$ cat config.mk
export PLATFORM = ihp-sg13g2
export DESIGN_NAME = phys_step_scheduler
export DESIGN_NICKNAME = d
export VERILOG_FILES = /design/src/rtl/phys_pkg.sv /design/src/rtl/phys_step_scheduler.sv
export SDC_FILE = /design/constraint.sdc
export NUM_CORES = 1
export LEC_CHECK = 0
export BUFFER_PORTS_ARGS = -buffer_cell sg13g2_buf_4
export CORE_ASPECT_RATIO = 1.25
export CORE_MARGIN = 20
export CORE_UTILIZATION = 51
export DETAILED_ROUTE_END_ITERATION = 10
export PLACE_DENSITY = 0.85
export SLEW_MARGIN = 20
export SYNTH_ARGS = -nofsm -noshare
export SYNTH_HDL_FRONTEND = slang
export SYNTH_SLANG_ARGS = --single-unit
export TNS_END_PERCENT = 20
$ cat constraint.sdc
create_clock -name clk -period 1.45 [get_ports clk]
set_clock_uncertainty 0.1 [all_clocks]
set_input_delay 0.435 -clock clk [delete_from_list [all_inputs] [get_ports clk]]
set_output_delay 0.435 -clock clk [all_outputs]
set_load 0.02 [all_outputs]
$ cat src/rtl/phys_pkg.sv
// Shared types for the physics step scheduler: FSM states, pass modes and
// the frame counter width.
package phys_pkg;

   typedef enum logic [1:0] {
      IDLE   = 2'd0,
      REQ    = 2'd1,
      WAIT   = 2'd2,
      COMMIT = 2'd3
   } sched_state_t;

   typedef enum logic {
      LOAD = 1'b0,
      STEP = 1'b1
   } sched_mode_t;

   localparam int FRAME_CNT_W = 16;

endpackage

$ cat src/rtl/phys_step_scheduler.sv
// Turns frame ticks into N x SPRITES update requests and load pulses into one
// initial-condition pass, ending each completed pass with a single commit pulse.
module phys_step_scheduler
   import phys_pkg::*;
#(
   parameter int SPRITES = 3,
   parameter int STEP_W  = 4,
   parameter int IDX_W   = (SPRITES > 1) ? $clog2(SPRITES) : 1
) (
   input  logic                   clk,
   input  logic                   rst,
   input  logic                   frame_tick,
   input  logic                   load,
   input  logic [STEP_W-1:0]      steps_per_frame,
   output logic                   upd_valid,
   output logic [IDX_W-1:0]       upd_idx,
   output logic                   upd_init,
   input  logic                   upd_ready,
   input  logic                   upd_done,
   output logic                   commit,
   output logic                   busy,
   output logic                   overrun,
   output logic [FRAME_CNT_W-1:0] frame_count
);

   localparam logic [IDX_W-1:0] LAST_IDX = IDX_W'(SPRITES - 1);

   sched_state_t           state_q, state_d;
   sched_mode_t            mode_q, mode_d;
   logic [IDX_W-1:0]       idx_q, idx_d;
   logic [STEP_W-1:0]      step_q, step_d;
   logic [STEP_W-1:0]      n_steps_q, n_steps_d;
   logic                   load_pend_q, load_pend_d;
   logic                   overrun_q, overrun_d;
   logic [FRAME_CNT_W-1:0] frame_count_q, frame_count_d;

   // Output flops, loaded from the next state so they line up with state_q.
   logic upd_valid_q, upd_valid_d;
   logic upd_init_q, upd_init_d;
   logic commit_q, commit_d;
   logic busy_q, busy_d;

   logic [STEP_W:0] step_next;
   assign step_next = {1'b0, step_q} + (STEP_W+1)'(1);

   always_comb begin
      // NOTE: every signal written here gets a default first, so no path can infer a latch.
      state_d       = state_q;
      mode_d        = mode_q;
      idx_d         = idx_q;
      step_d        = step_q;
      n_steps_d     = n_steps_q;
      load_pend_d   = load_pend_q;
      overrun_d     = overrun_q;
      frame_count_d = frame_count_q;

      // Events that arrive while a pass is in flight are remembered, never acted on directly.
      if (state_q != IDLE) begin
         if (frame_tick) overrun_d   = 1'b1;
         if (load)       load_pend_d = 1'b1;
      end

      unique case (state_q)
         IDLE: begin
            if (load || load_pend_q) begin
               state_d       = REQ;
               mode_d        = LOAD;
               idx_d         = '0;
               frame_count_d = '0;
               overrun_d     = 1'b0;
               load_pend_d   = 1'b0;
            end else if (frame_tick) begin
               n_steps_d = steps_per_frame;
               idx_d     = '0;
               step_d    = '0;
               mode_d    = STEP;
               state_d   = (steps_per_frame != '0) ? REQ : COMMIT;
            end
         end
         REQ: begin
            if (upd_ready) state_d = WAIT;
         end
         WAIT: begin
            if (upd_done) begin
               if (load_pend_q) begin
                  state_d       = REQ;
                  mode_d        = LOAD;
                  idx_d         = '0;
                  frame_count_d = '0;
                  load_pend_d   = 1'b0;
               end else if (idx_q < LAST_IDX) begin
                  idx_d   = idx_q + IDX_W'(1);
                  state_d = REQ;
               end else if (mode_q == STEP && step_next < {1'b0, n_steps_q}) begin
                  step_d  = step_next[STEP_W-1:0];
                  idx_d   = '0;
                  state_d = REQ;
               end else begin
                  state_d = COMMIT;
               end
            end
         end
         COMMIT: begin
            state_d = IDLE;
            // Paused ticks also run in STEP mode, so they count as frames too.
            if (mode_q == STEP) frame_count_d = frame_count_q + FRAME_CNT_W'(1);
         end
         default: state_d = IDLE;
      endcase

      upd_valid_d = (state_d == REQ);
      upd_init_d  = (state_d == REQ) && (mode_d == LOAD);
      commit_d    = (state_d == COMMIT);
      busy_d      = (state_d != IDLE);
   end

   // NOTE: sequential state uses non-blocking assignments so every flop samples pre-edge values.
   always_ff @(posedge clk or posedge rst) begin
      if (rst) begin
         state_q       <= IDLE;
         mode_q        <= LOAD;
         idx_q         <= '0;
         step_q        <= '0;
         n_steps_q     <= '0;
         load_pend_q   <= 1'b0;
         overrun_q     <= 1'b0;
         frame_count_q <= '0;
         upd_valid_q   <= 1'b0;
         upd_init_q    <= 1'b0;
         commit_q      <= 1'b0;
         busy_q        <= 1'b0;
      end else begin
         state_q       <= state_d;
         mode_q        <= mode_d;
         idx_q         <= idx_d;
         step_q        <= step_d;
         n_steps_q     <= n_steps_d;
         load_pend_q   <= load_pend_d;
         overrun_q     <= overrun_d;
         frame_count_q <= frame_count_d;
         upd_valid_q   <= upd_valid_d;
         upd_init_q    <= upd_init_d;
         commit_q      <= commit_d;
         busy_q        <= busy_d;
      end
   end

   assign upd_valid   = upd_valid_q;
   assign upd_idx     = idx_q;
   assign upd_init    = upd_init_q;
   assign commit      = commit_q;
   assign busy        = busy_q;
   assign overrun     = overrun_q;
   assign frame_count = frame_count_q;

endmodule

==> impl_metrics.toml, run 1 <==
[status]
outcome = "completed"

[cts]
cts_buffers = 9
cts-root-buf = "buf_4"
htree_levels = 3
cts.sinks = 35
clockBufferDepth = 2
clock_latency_ps = 220
cts_tree = "done"
path_clk_slew_ps = 40
cts-hold-fix-buffers = 0

[finish]
drive_above_1_share_pct = 19.5
antennaDiodeCount = 0
num-fill-cells = 323
fin_cells = 272
syn_to_final_growth_pct = 23.8
nets = 279

[worst_setup_path]
start_kind = "register"
cp_max_fo = 8
cp.arrival_ps = 1330
crit_required_ps = 1450
worst_setup_path_end_kind = "register"
crit_chain = "buf_1 -> xor2_1 -> a22oi_1 -> a221oi_1 -> buf_2 -> or4_1 -> nand3_1"
slowest_delay_ps = 240
worst-setup-path-type = "register to register"
slowest_stage = "dfrbpq_1"

[pwr]
leakage_nw = 155
powerDensity_nw_per_um2 = 783
peakVddDrop_mv = 5.77

[floorplanning]
die_w_um = 113
coreArea_sq_um = 6300
ios = 33
dieArea_sq_um = 14800
start_util_pct = 53.9
rows = 23
taps = 0
die_height_um = 131

[timing]
drv_fanout = 0
worst_pin_slew_ps = 306
rsz0062_at_grt = "false"
drv_slew = 0
slew_headroom_pct = 87.8
fmax_mhz = 752
whs_ps = 220
finalSetupTns_ps = 0
finalHoldViolCount = 0
period_share_pct = 91.7
fin_crit_ps = 1330
setup_viol = 0

[grt]
grt_start_max_net_pins = 9
grt_pass1_wl_um = 9790
antenna_found_initial = 0
gr-usage-all-layers_pct = 5.97
grt_pass1_vias = 1643
gr-total-overflow = 0

[place]
placed_cells = 257
dp_hpwl_um = 4610
io_buffers = 32
gp_congestion = 0.495

[routing]
dr.pass1.iters = 4
drt_iter0_drc = 76
via_per_inst = 5.92
drc = 0
routedWlPerCell_um = 21.6
num_vias = 1610
wl_um = 5870
ant_nets = 0

[job]
cap_violations = 0

[synth]
syn_avg_cell_area_sq_um = 16.7
synth_seq_cells = 35
ys_seq_area_share_pct = 50.5
synthesis.nets = 213
yosysWarningCount = 1
synth_area_sq_um = 3400
synthDistinctLibCells = 30
syn_inst = 203
synth-main-ff-cell = "dfrbpq_1"

[worst_hold_path]
min_path_type = "register to register"
## timing repair
action                                  in CTS  in global routing
endpoints found under the setup margin       0                  9
resized for setup                            0                  1
setup buffers                                0                  1
hold endpoints to repair                     0                  0
## worst paths after layout
check,startpoint,to,slack [ps],depth (start not counted)
max,step_q[1],step_q[2],120,7
min,n_steps_q[2],n_steps_q[2],220,1
max reg2reg,step_q[1],step_q[2],120,7
min reg2reg,n_steps_q[2],n_steps_q[2],220,1
max in group asynchronous,rst,n_steps_q[1],590,3
min in group asynchronous,rst,frame_count[11],560,3
## metal layers
layer | up-vias | wire (um) | track usage (%)
Metal5 | - | 7 | 0
Metal4 | 3 | 102 | 0
Metal3 | 23 | 2530 | 8.93
Metal2 | 714 | 3220 | 15.7
Metal1 | 870 | - | -
## critical path, delay by kind of cell, from the launching register on
kind,cells,cell delay (ps)
AOI/OAI and AO/OA,2,270
and+or+nand+nor,2,170
DFF,1,240
xor gates and xnor gates,1,120
buffers and inverters,2,310
## cell usage in the layout (no fill, tap or decap), drive strengths merged, types with 9 or more instances in the layout
cell type / instances
o21ai: 9
buf: 72
nor2b: 9
mux2: 10
dfrbpq: 35
nand2: 16
a21oi: 9
nor2: 23
inv: 18
nand3: 11
## cell type report
type                    instances  area [sq um]  share of cell area [%]
clock inverters                 5          27.2                   0.647
multi-input cells             147          1520                    36.1
repair buffers                 63           746                    17.7
inverters                      13          70.8                    1.68
clock buffers                   9           131                    3.11
flip-flops and latches         35          1710                    40.8
## power breakdown
part,switching [mW],internal (mW)
registers,0.134,1.64
clock network,0.231,0.237
logic,0.541,0.509
total,0.906,2.39
## sequential cells by signal, indices dropped and copies added, names as in the netlist
register	count
step_q	4
commit	1
upd_valid	1
overrun	1
upd_init	1
n_steps_q	4
state_q	2
frame_count	16
upd_idx	2
mode_q	1
load_pend_q	1
busy	1
## logic make-up (layout without fill, tap and decap cells)
| kind of cell | after synthesis | in the layout | synth area share [%] |
|---|---|---|---|
| AND/OR/NAND/NOR | 101 | 101 | 27.4 |
| flip-flops | 35 | 35 | 50.5 |
| AO/OA/AOI/OAI | 28 | 28 | 8.49 |
| buffers and inverters | 21 | 90 | 4.86 |
| multiplexers | 10 | 10 | 5.34 |
| XOR/XNOR | 8 | 8 | 3.42 |
## synth_stat cells (5+ instances only)
| library cell | instances | area (sq um) |
|---|---|---|
| nand2_1 | 16 | 116 |
| o21ai_1 | 9 | 81.6 |
| nor2b_1 | 9 | 81.6 |
| nand4_1 | 6 | 65.3 |
| dfrbpq_1 | 35 | 1710 |
| and2_1 | 7 | 63.5 |
| mux2_1 | 10 | 181 |
| nor2_1 | 22 | 160 |
| a21oi_1 | 9 | 81.6 |
| nand2b_1 | 5 | 45.4 |
| nor3_1 | 7 | 63.5 |
| nand3_1 | 11 | 99.8 |
| inv_1 | 13 | 70.8 |
| xor2_1 | 7 | 102 |
## stage by stage
step | total power [mW] | setup slack (ps) | utilization (%) | cell area (sq um)
after CTS | 3.30 | 76.7 | 66.6 | 4190
final | 3.29 | 121 | 66.7 | 4210
after global placement | 2.80 | -4.08 | 64.1 | 4040
after floorplan | 2.44 | 38.5 | - | 3400
after global routing | 3.48 | 11.2 | 66.7 | 4210
after detailed placement | 2.83 | -33.7 | 64.1 | 4040
No activity file was read; power rests on OpenSTA's default activity.
==> inputs of run 2 (changes only) <==
--- a/config.mk
+++ b/config.mk
@@ -10,7 +10,7 @@
 export CORE_MARGIN = 20
 export CORE_UTILIZATION = 51
 export DETAILED_ROUTE_END_ITERATION = 10
-export PLACE_DENSITY = 0.85
+export PLACE_DENSITY = 0.74
 export SLEW_MARGIN = 20
 export SYNTH_ARGS = -nofsm -noshare
 export SYNTH_HDL_FRONTEND = slang
==> run 2 against run 1 <==
  * Worst hold slack gained 3.2 ps
  * Design area shrank 1.3%
  * Critical path depth shrank 1
  * First-iteration DRC count grew 5.3%
  * Global-route usage grew 0.13 points
  * Flip-flop and latch count is the same
  * Wire length grew 6.5%
  * Power shrank 0.96%
  * Maximum frequency shrank 3.5%
  * Largest cell class unchanged
==> impl_metrics.toml, run 2 (synthesis results as in run 1) <==
[worst_setup_path]
slowest_delay_ps = 300
cp.arrival_ps = 1380
crit_chain = "nand3_1 -> buf_2 -> a21oi_1 -> a221oi_1 -> o21ai_1 -> and3_1"
worst-setup-path-type = "register to register"
slowest_stage = "o21ai_1"
start_kind = "register"
worst_setup_path_end_kind = "register"
cp_max_fo = 7
crit_required_ps = 1450

[cts]
clock_latency_ps = 230
cts_tree = "done"
cts.sinks = 35
htree_levels = 3
cts-root-buf = "buf_4"
path_clk_slew_ps = 40
cts_buffers = 9
clockBufferDepth = 2

[routing]
routedWlPerCell_um = 23.3
ant_nets = 0
num_vias = 1629
wl_um = 6240
drc = 0
via_per_inst = 6.08
dr.pass1.iters = 4
drt_iter0_drc = 80

[grt]
grt_pass1_wl_um = 9940
gr-usage-all-layers_pct = 6.11
grt_start_max_net_pins = 9
antenna_found_initial = 0
grt_pass1_vias = 1586
gr-total-overflow = 0

[status]
outcome = "completed"

[floorplanning]
start_util_pct = 53.9
dieArea_sq_um = 14800
taps = 0
coreArea_sq_um = 6300
rows = 23
die_height_um = 131
ios = 33
die_w_um = 113

[pwr]
peakVddDrop_mv = 9.46
powerDensity_nw_per_um2 = 785
leakage_nw = 162

[finish]
largest_reg_flops = 16
drive_above_1_share_pct = 20.9
antennaDiodeCount = 0
num-fill-cells = 307
layout_common_cells = "buf_4, dfrbpq_1, nor2_1"
nets = 275
syn_to_final_growth_pct = 22.3
layout_commonest_cell = "buf_4"
stdcell_area_sq_um = 4150

[timing]
slew_headroom_pct = 87.9
fin_crit_ps = 1380
finalSetupTns_ps = 0
worst_pin_slew_ps = 303
period_share_pct = 95.0
finalHoldViolCount = 0
drv_fanout = 0
fmax_mhz = 726
drv_slew = 0
setup_viol = 0

[place]
dp_hpwl_um = 4910
gp_congestion = 0.528
io_buffers = 32
placed_cell_area_sq_um = 3980

[worst_hold_path]
min_path_type = "register to register"

[job]
cap_violations = 0
run 2: changes by cell type in the layout (fill, tap and decap cells not counted), sizes merged:
cell / previous run / this run
buf: 72 / 68
run 2: timing repair:
item,CTS,global route
setup buffers,0,1
resized for setup,0,1
endpoints found under the setup margin,0,9
hold buffers,0,0
run 2: through the flow:
stage,cells,worst slack [ps],total power [mW],utilization [%],hold slack [ps]
final,268,72.8,3.26,65.9,223
after global routing,268,-29.4,3.43,65.9,247
after CTS,267,46.5,3.26,65.7,231
after detailed placement,253,-91.4,2.78,63.2,216
after global placement,253,-39.0,2.73,63.2,199
after floorplan,203,38.5,2.44,-,198
run 2: final cells by class:
class | instances | area, sq um | share of cell area [%]
sequential | 35 | 1710 | 41.3
clock inverter | 5 | 27.2 | 0.655
multi-input combinational | 147 | 1520 | 36.5
clock buffer | 9 | 131 | 3.15
inverter | 13 | 70.8 | 1.70
timing repair buffer | 59 | 693 | 16.7
run 2: power breakdown:
part / internal (mW) / switching (mW)
clock: 0.237 / 0.228
combinational: 0.463 / 0.563
sequential: 1.64 / 0.130
run 2: metal layers:
| metal | track usage [%] | vias to the layer above | share of wire (%) | wire length, um |
|---|---|---|---|---|
| Metal5 | 0 | - | 0 | 0 |
| Metal4 | 0 | 0 | 2.4 | 152 |
| Metal3 | 8.63 | 36 | 42 | 2610 |
| Metal2 | 16.7 | 734 | 56 | 3490 |
| Metal1 | - | 859 | - | - |
run 2: worst paths after layout:
kind	startpoint	to	slack [ps]	cells after the start
worst max-delay path	step_q[1]	upd_init	70	6
max in group asynchronous	rst	n_steps_q[0]	580	4
worst min-delay path	frame_count[12]	frame_count[12]	220	1
min in group asynchronous	rst	mode_q	450	3
worst min register to register	frame_count[12]	frame_count[12]	220	1
worst max register to register	step_q[1]	upd_init	70	6
run 2: critical path: cells and delay by family, from the launching register on:
kind                   cells  cell delay (ps)
buffers and inverters      1              120
AOI/OAI and AO/OA          3              460
and+or+nand+nor            2              330
DFF                        1              250
==> inputs of run 3 (changes only) <==
--- a/config.mk
+++ b/config.mk
@@ -5,7 +5,7 @@
 export SDC_FILE = /design/constraint.sdc
 export NUM_CORES = 1
 export LEC_CHECK = 0
-export BUFFER_PORTS_ARGS = -buffer_cell sg13g2_buf_4
+export BUFFER_PORTS_ARGS = -buffer_cell sg13g2_buf_2
 export CORE_ASPECT_RATIO = 1.25
 export CORE_MARGIN = 20
 export CORE_UTILIZATION = 51
==> run 3 against run 2 <==
  * Critical path depth grew 1
  * Cell count grew 1.9%
  * Global-route usage shrank 0.36 points
  * Highest routed layer unchanged
  * Critical endpoint is now frame_count[11]
  * Maximum frequency grew 4.5%
==> impl_metrics.toml, run 3 (synthesis results as in run 1) <==
[finish]
syn_to_final_growth_pct = 19.0
fin_cells = 273
layout_common_cells = "buf_2, dfrbpq_1, buf_1"
drive_above_1_share_pct = 19.8
nets = 280
num-fill-cells = 338
layout_commonest_cell = "buf_2"
stdcell_area_sq_um = 4040
antennaDiodeCount = 0
largest_reg_flops = 16

[timing]
drv_fanout = 0
period_share_pct = 90.9
worst_pin_slew_ps = 303
slew_headroom_pct = 87.9
fin_crit_ps = 1320
fmax_mhz = 759
fin_ws_ps = 132
drv_slew = 0
rsz0062_at_grt = "false"
finalHoldViolCount = 0
whs_ps = 207
setup_viol = 0

[floorplanning]
dieArea_sq_um = 14800
rows = 23
die_w_um = 113
start_util_pct = 53.9
die_height_um = 131
taps = 0
ios = 33
coreArea_sq_um = 6300

[worst_setup_path]
crit_required_ps = 1460
crit_buf_inv = 2
worst_setup_path_end_kind = "register"
worst-setup-path-type = "primary input to register"
rrSetupSlack_ps = 150
cp.arrival_ps = 1320
crit_chain = "buf_2 -> nor2_1 -> o21ai_1 -> a21oi_1 -> buf_2 -> nor4_1 -> mux2_1"
cp_top_family = "compound AO/OA/AOI/OAI gates"
cp_max_fo = 5
cp_common_cell = "buf_2"
slowest_stage = "mux2_1"
start_kind = "primary input"
slowest_delay_ps = 190

[pwr]
p_int_mw = 2.32
peakVddDrop_mv = 6.30
seq_power_share_pct = 55.0
p_comb_share_pct = 30.7
pwr-share-clk_pct = 14.3
powerDensity_nw_per_um2 = 794
leakage_nw = 160
switching_power_mw = 0.883
swShare_pct = 27.5

[worst_hold_path]
min_path_type = "register to register"

[routing]
drc = 0
dr.pass1.iters = 4
wl_metal3_um = 2400
ant_nets = 0
wl_um = 5660
wl_metal2_um = 3140
drt_iter0_drc = 90
routedWlPerCell_um = 20.7
num_vias = 1535
route.metal4.wl_um = 125
via_per_inst = 5.62

[cts]
cts-root-buf = "buf_4"
cts.sinks = 35
htree_levels = 3
cts_buffers = 9
clock_latency_ps = 220
clockBufferDepth = 2
cts_tree = "done"
path_clk_slew_ps = 40
cts-hold-fix-buffers = 0

[place]
io_buffers = 32
gp_congestion = 0.505
placed_cell_area_sq_um = 3870
placed_cells = 258
dp_hpwl_um = 4390
dpl_worst_slack_ps = -73.6

[grt]
grt_pass1_vias = 1569
grt_start_max_net_pins = 9
gr-usage-all-layers_pct = 5.74
gr-total-overflow = 0
grt_pass1_wl_um = 9260
antenna_found_initial = 0

[job]
cap_violations = 0

[status]
outcome = "completed"
[run 3: cell types whose count changed in the layout (fill, tap and decap cells not counted)]
cell	before	now
buf_1	17	24
buf_2	9	37
buf_4	41	9
buf_8	1	3
[run 3: cell type report]
| class | count | area [sq um] | area share (%) |
|---|---|---|---|
| clock inverter | 5 | 27.2 | 0.674 |
| multi-input combinational | 147 | 1520 | 37.5 |
| clock buffer | 9 | 131 | 3.23 |
| sequential | 35 | 1710 | 42.4 |
| timing repair buffer | 64 | 581 | 14.4 |
| inverter | 13 | 70.8 | 1.75 |
[run 3: metrics by stage]
step                setup TNS [ps]  power [mW]  utilization [%]
finish                           0        3.21             64.1
global route                     0        3.41             64.1
CTS                              0        3.23             64.0
detailed placement            -325        2.76             61.4
global placement              -171        2.75             61.4
floorplan                        0        2.44                -
[run 3: final timing paths]
path,cells past startpoint,end,from
min in group asynchronous,2,overrun,rst
max in group asynchronous,4,frame_count[15],rst
worst min register to register,2,overrun,overrun
worst max register to register,6,frame_count[11],load_pend_q
worst max-delay path,7,frame_count[11],load
worst min-delay path,2,overrun,overrun
[run 3: layer usage]
layer	global-route usage [%]	part of all wire, %	vias to the layer above
Metal1	-	-	865
Metal2	14.9	55	648
Metal3	8.76	42	22
Metal4	0	2.2	0
Metal5	0	0	-
[run 3: worst register-to-register path, stage by stage (launching register included)]
cell and delay, ps:
dfrbpq_1 220, nor2_1 80, o21ai_1 170, a21oi_1 130, buf_2 120, nor4_1 180
mux2_1 190
[run 3: what timing repair did]
action,4_1_cts,5_1_grt
resized for setup,0,1
setup buffers,0,1
setup endpoints to repair,0,7
[run 3: power by group through the flow]
stage                     logic, mW  clock network (mW)  registers (mW)
after detailed placement      0.974                   0            1.78
after CTS                     0.986               0.478            1.77
after floorplan               0.642                   0            1.79
after global routing           1.10               0.517            1.79
final                         0.985               0.458            1.77
after global placement        0.969                   0            1.78
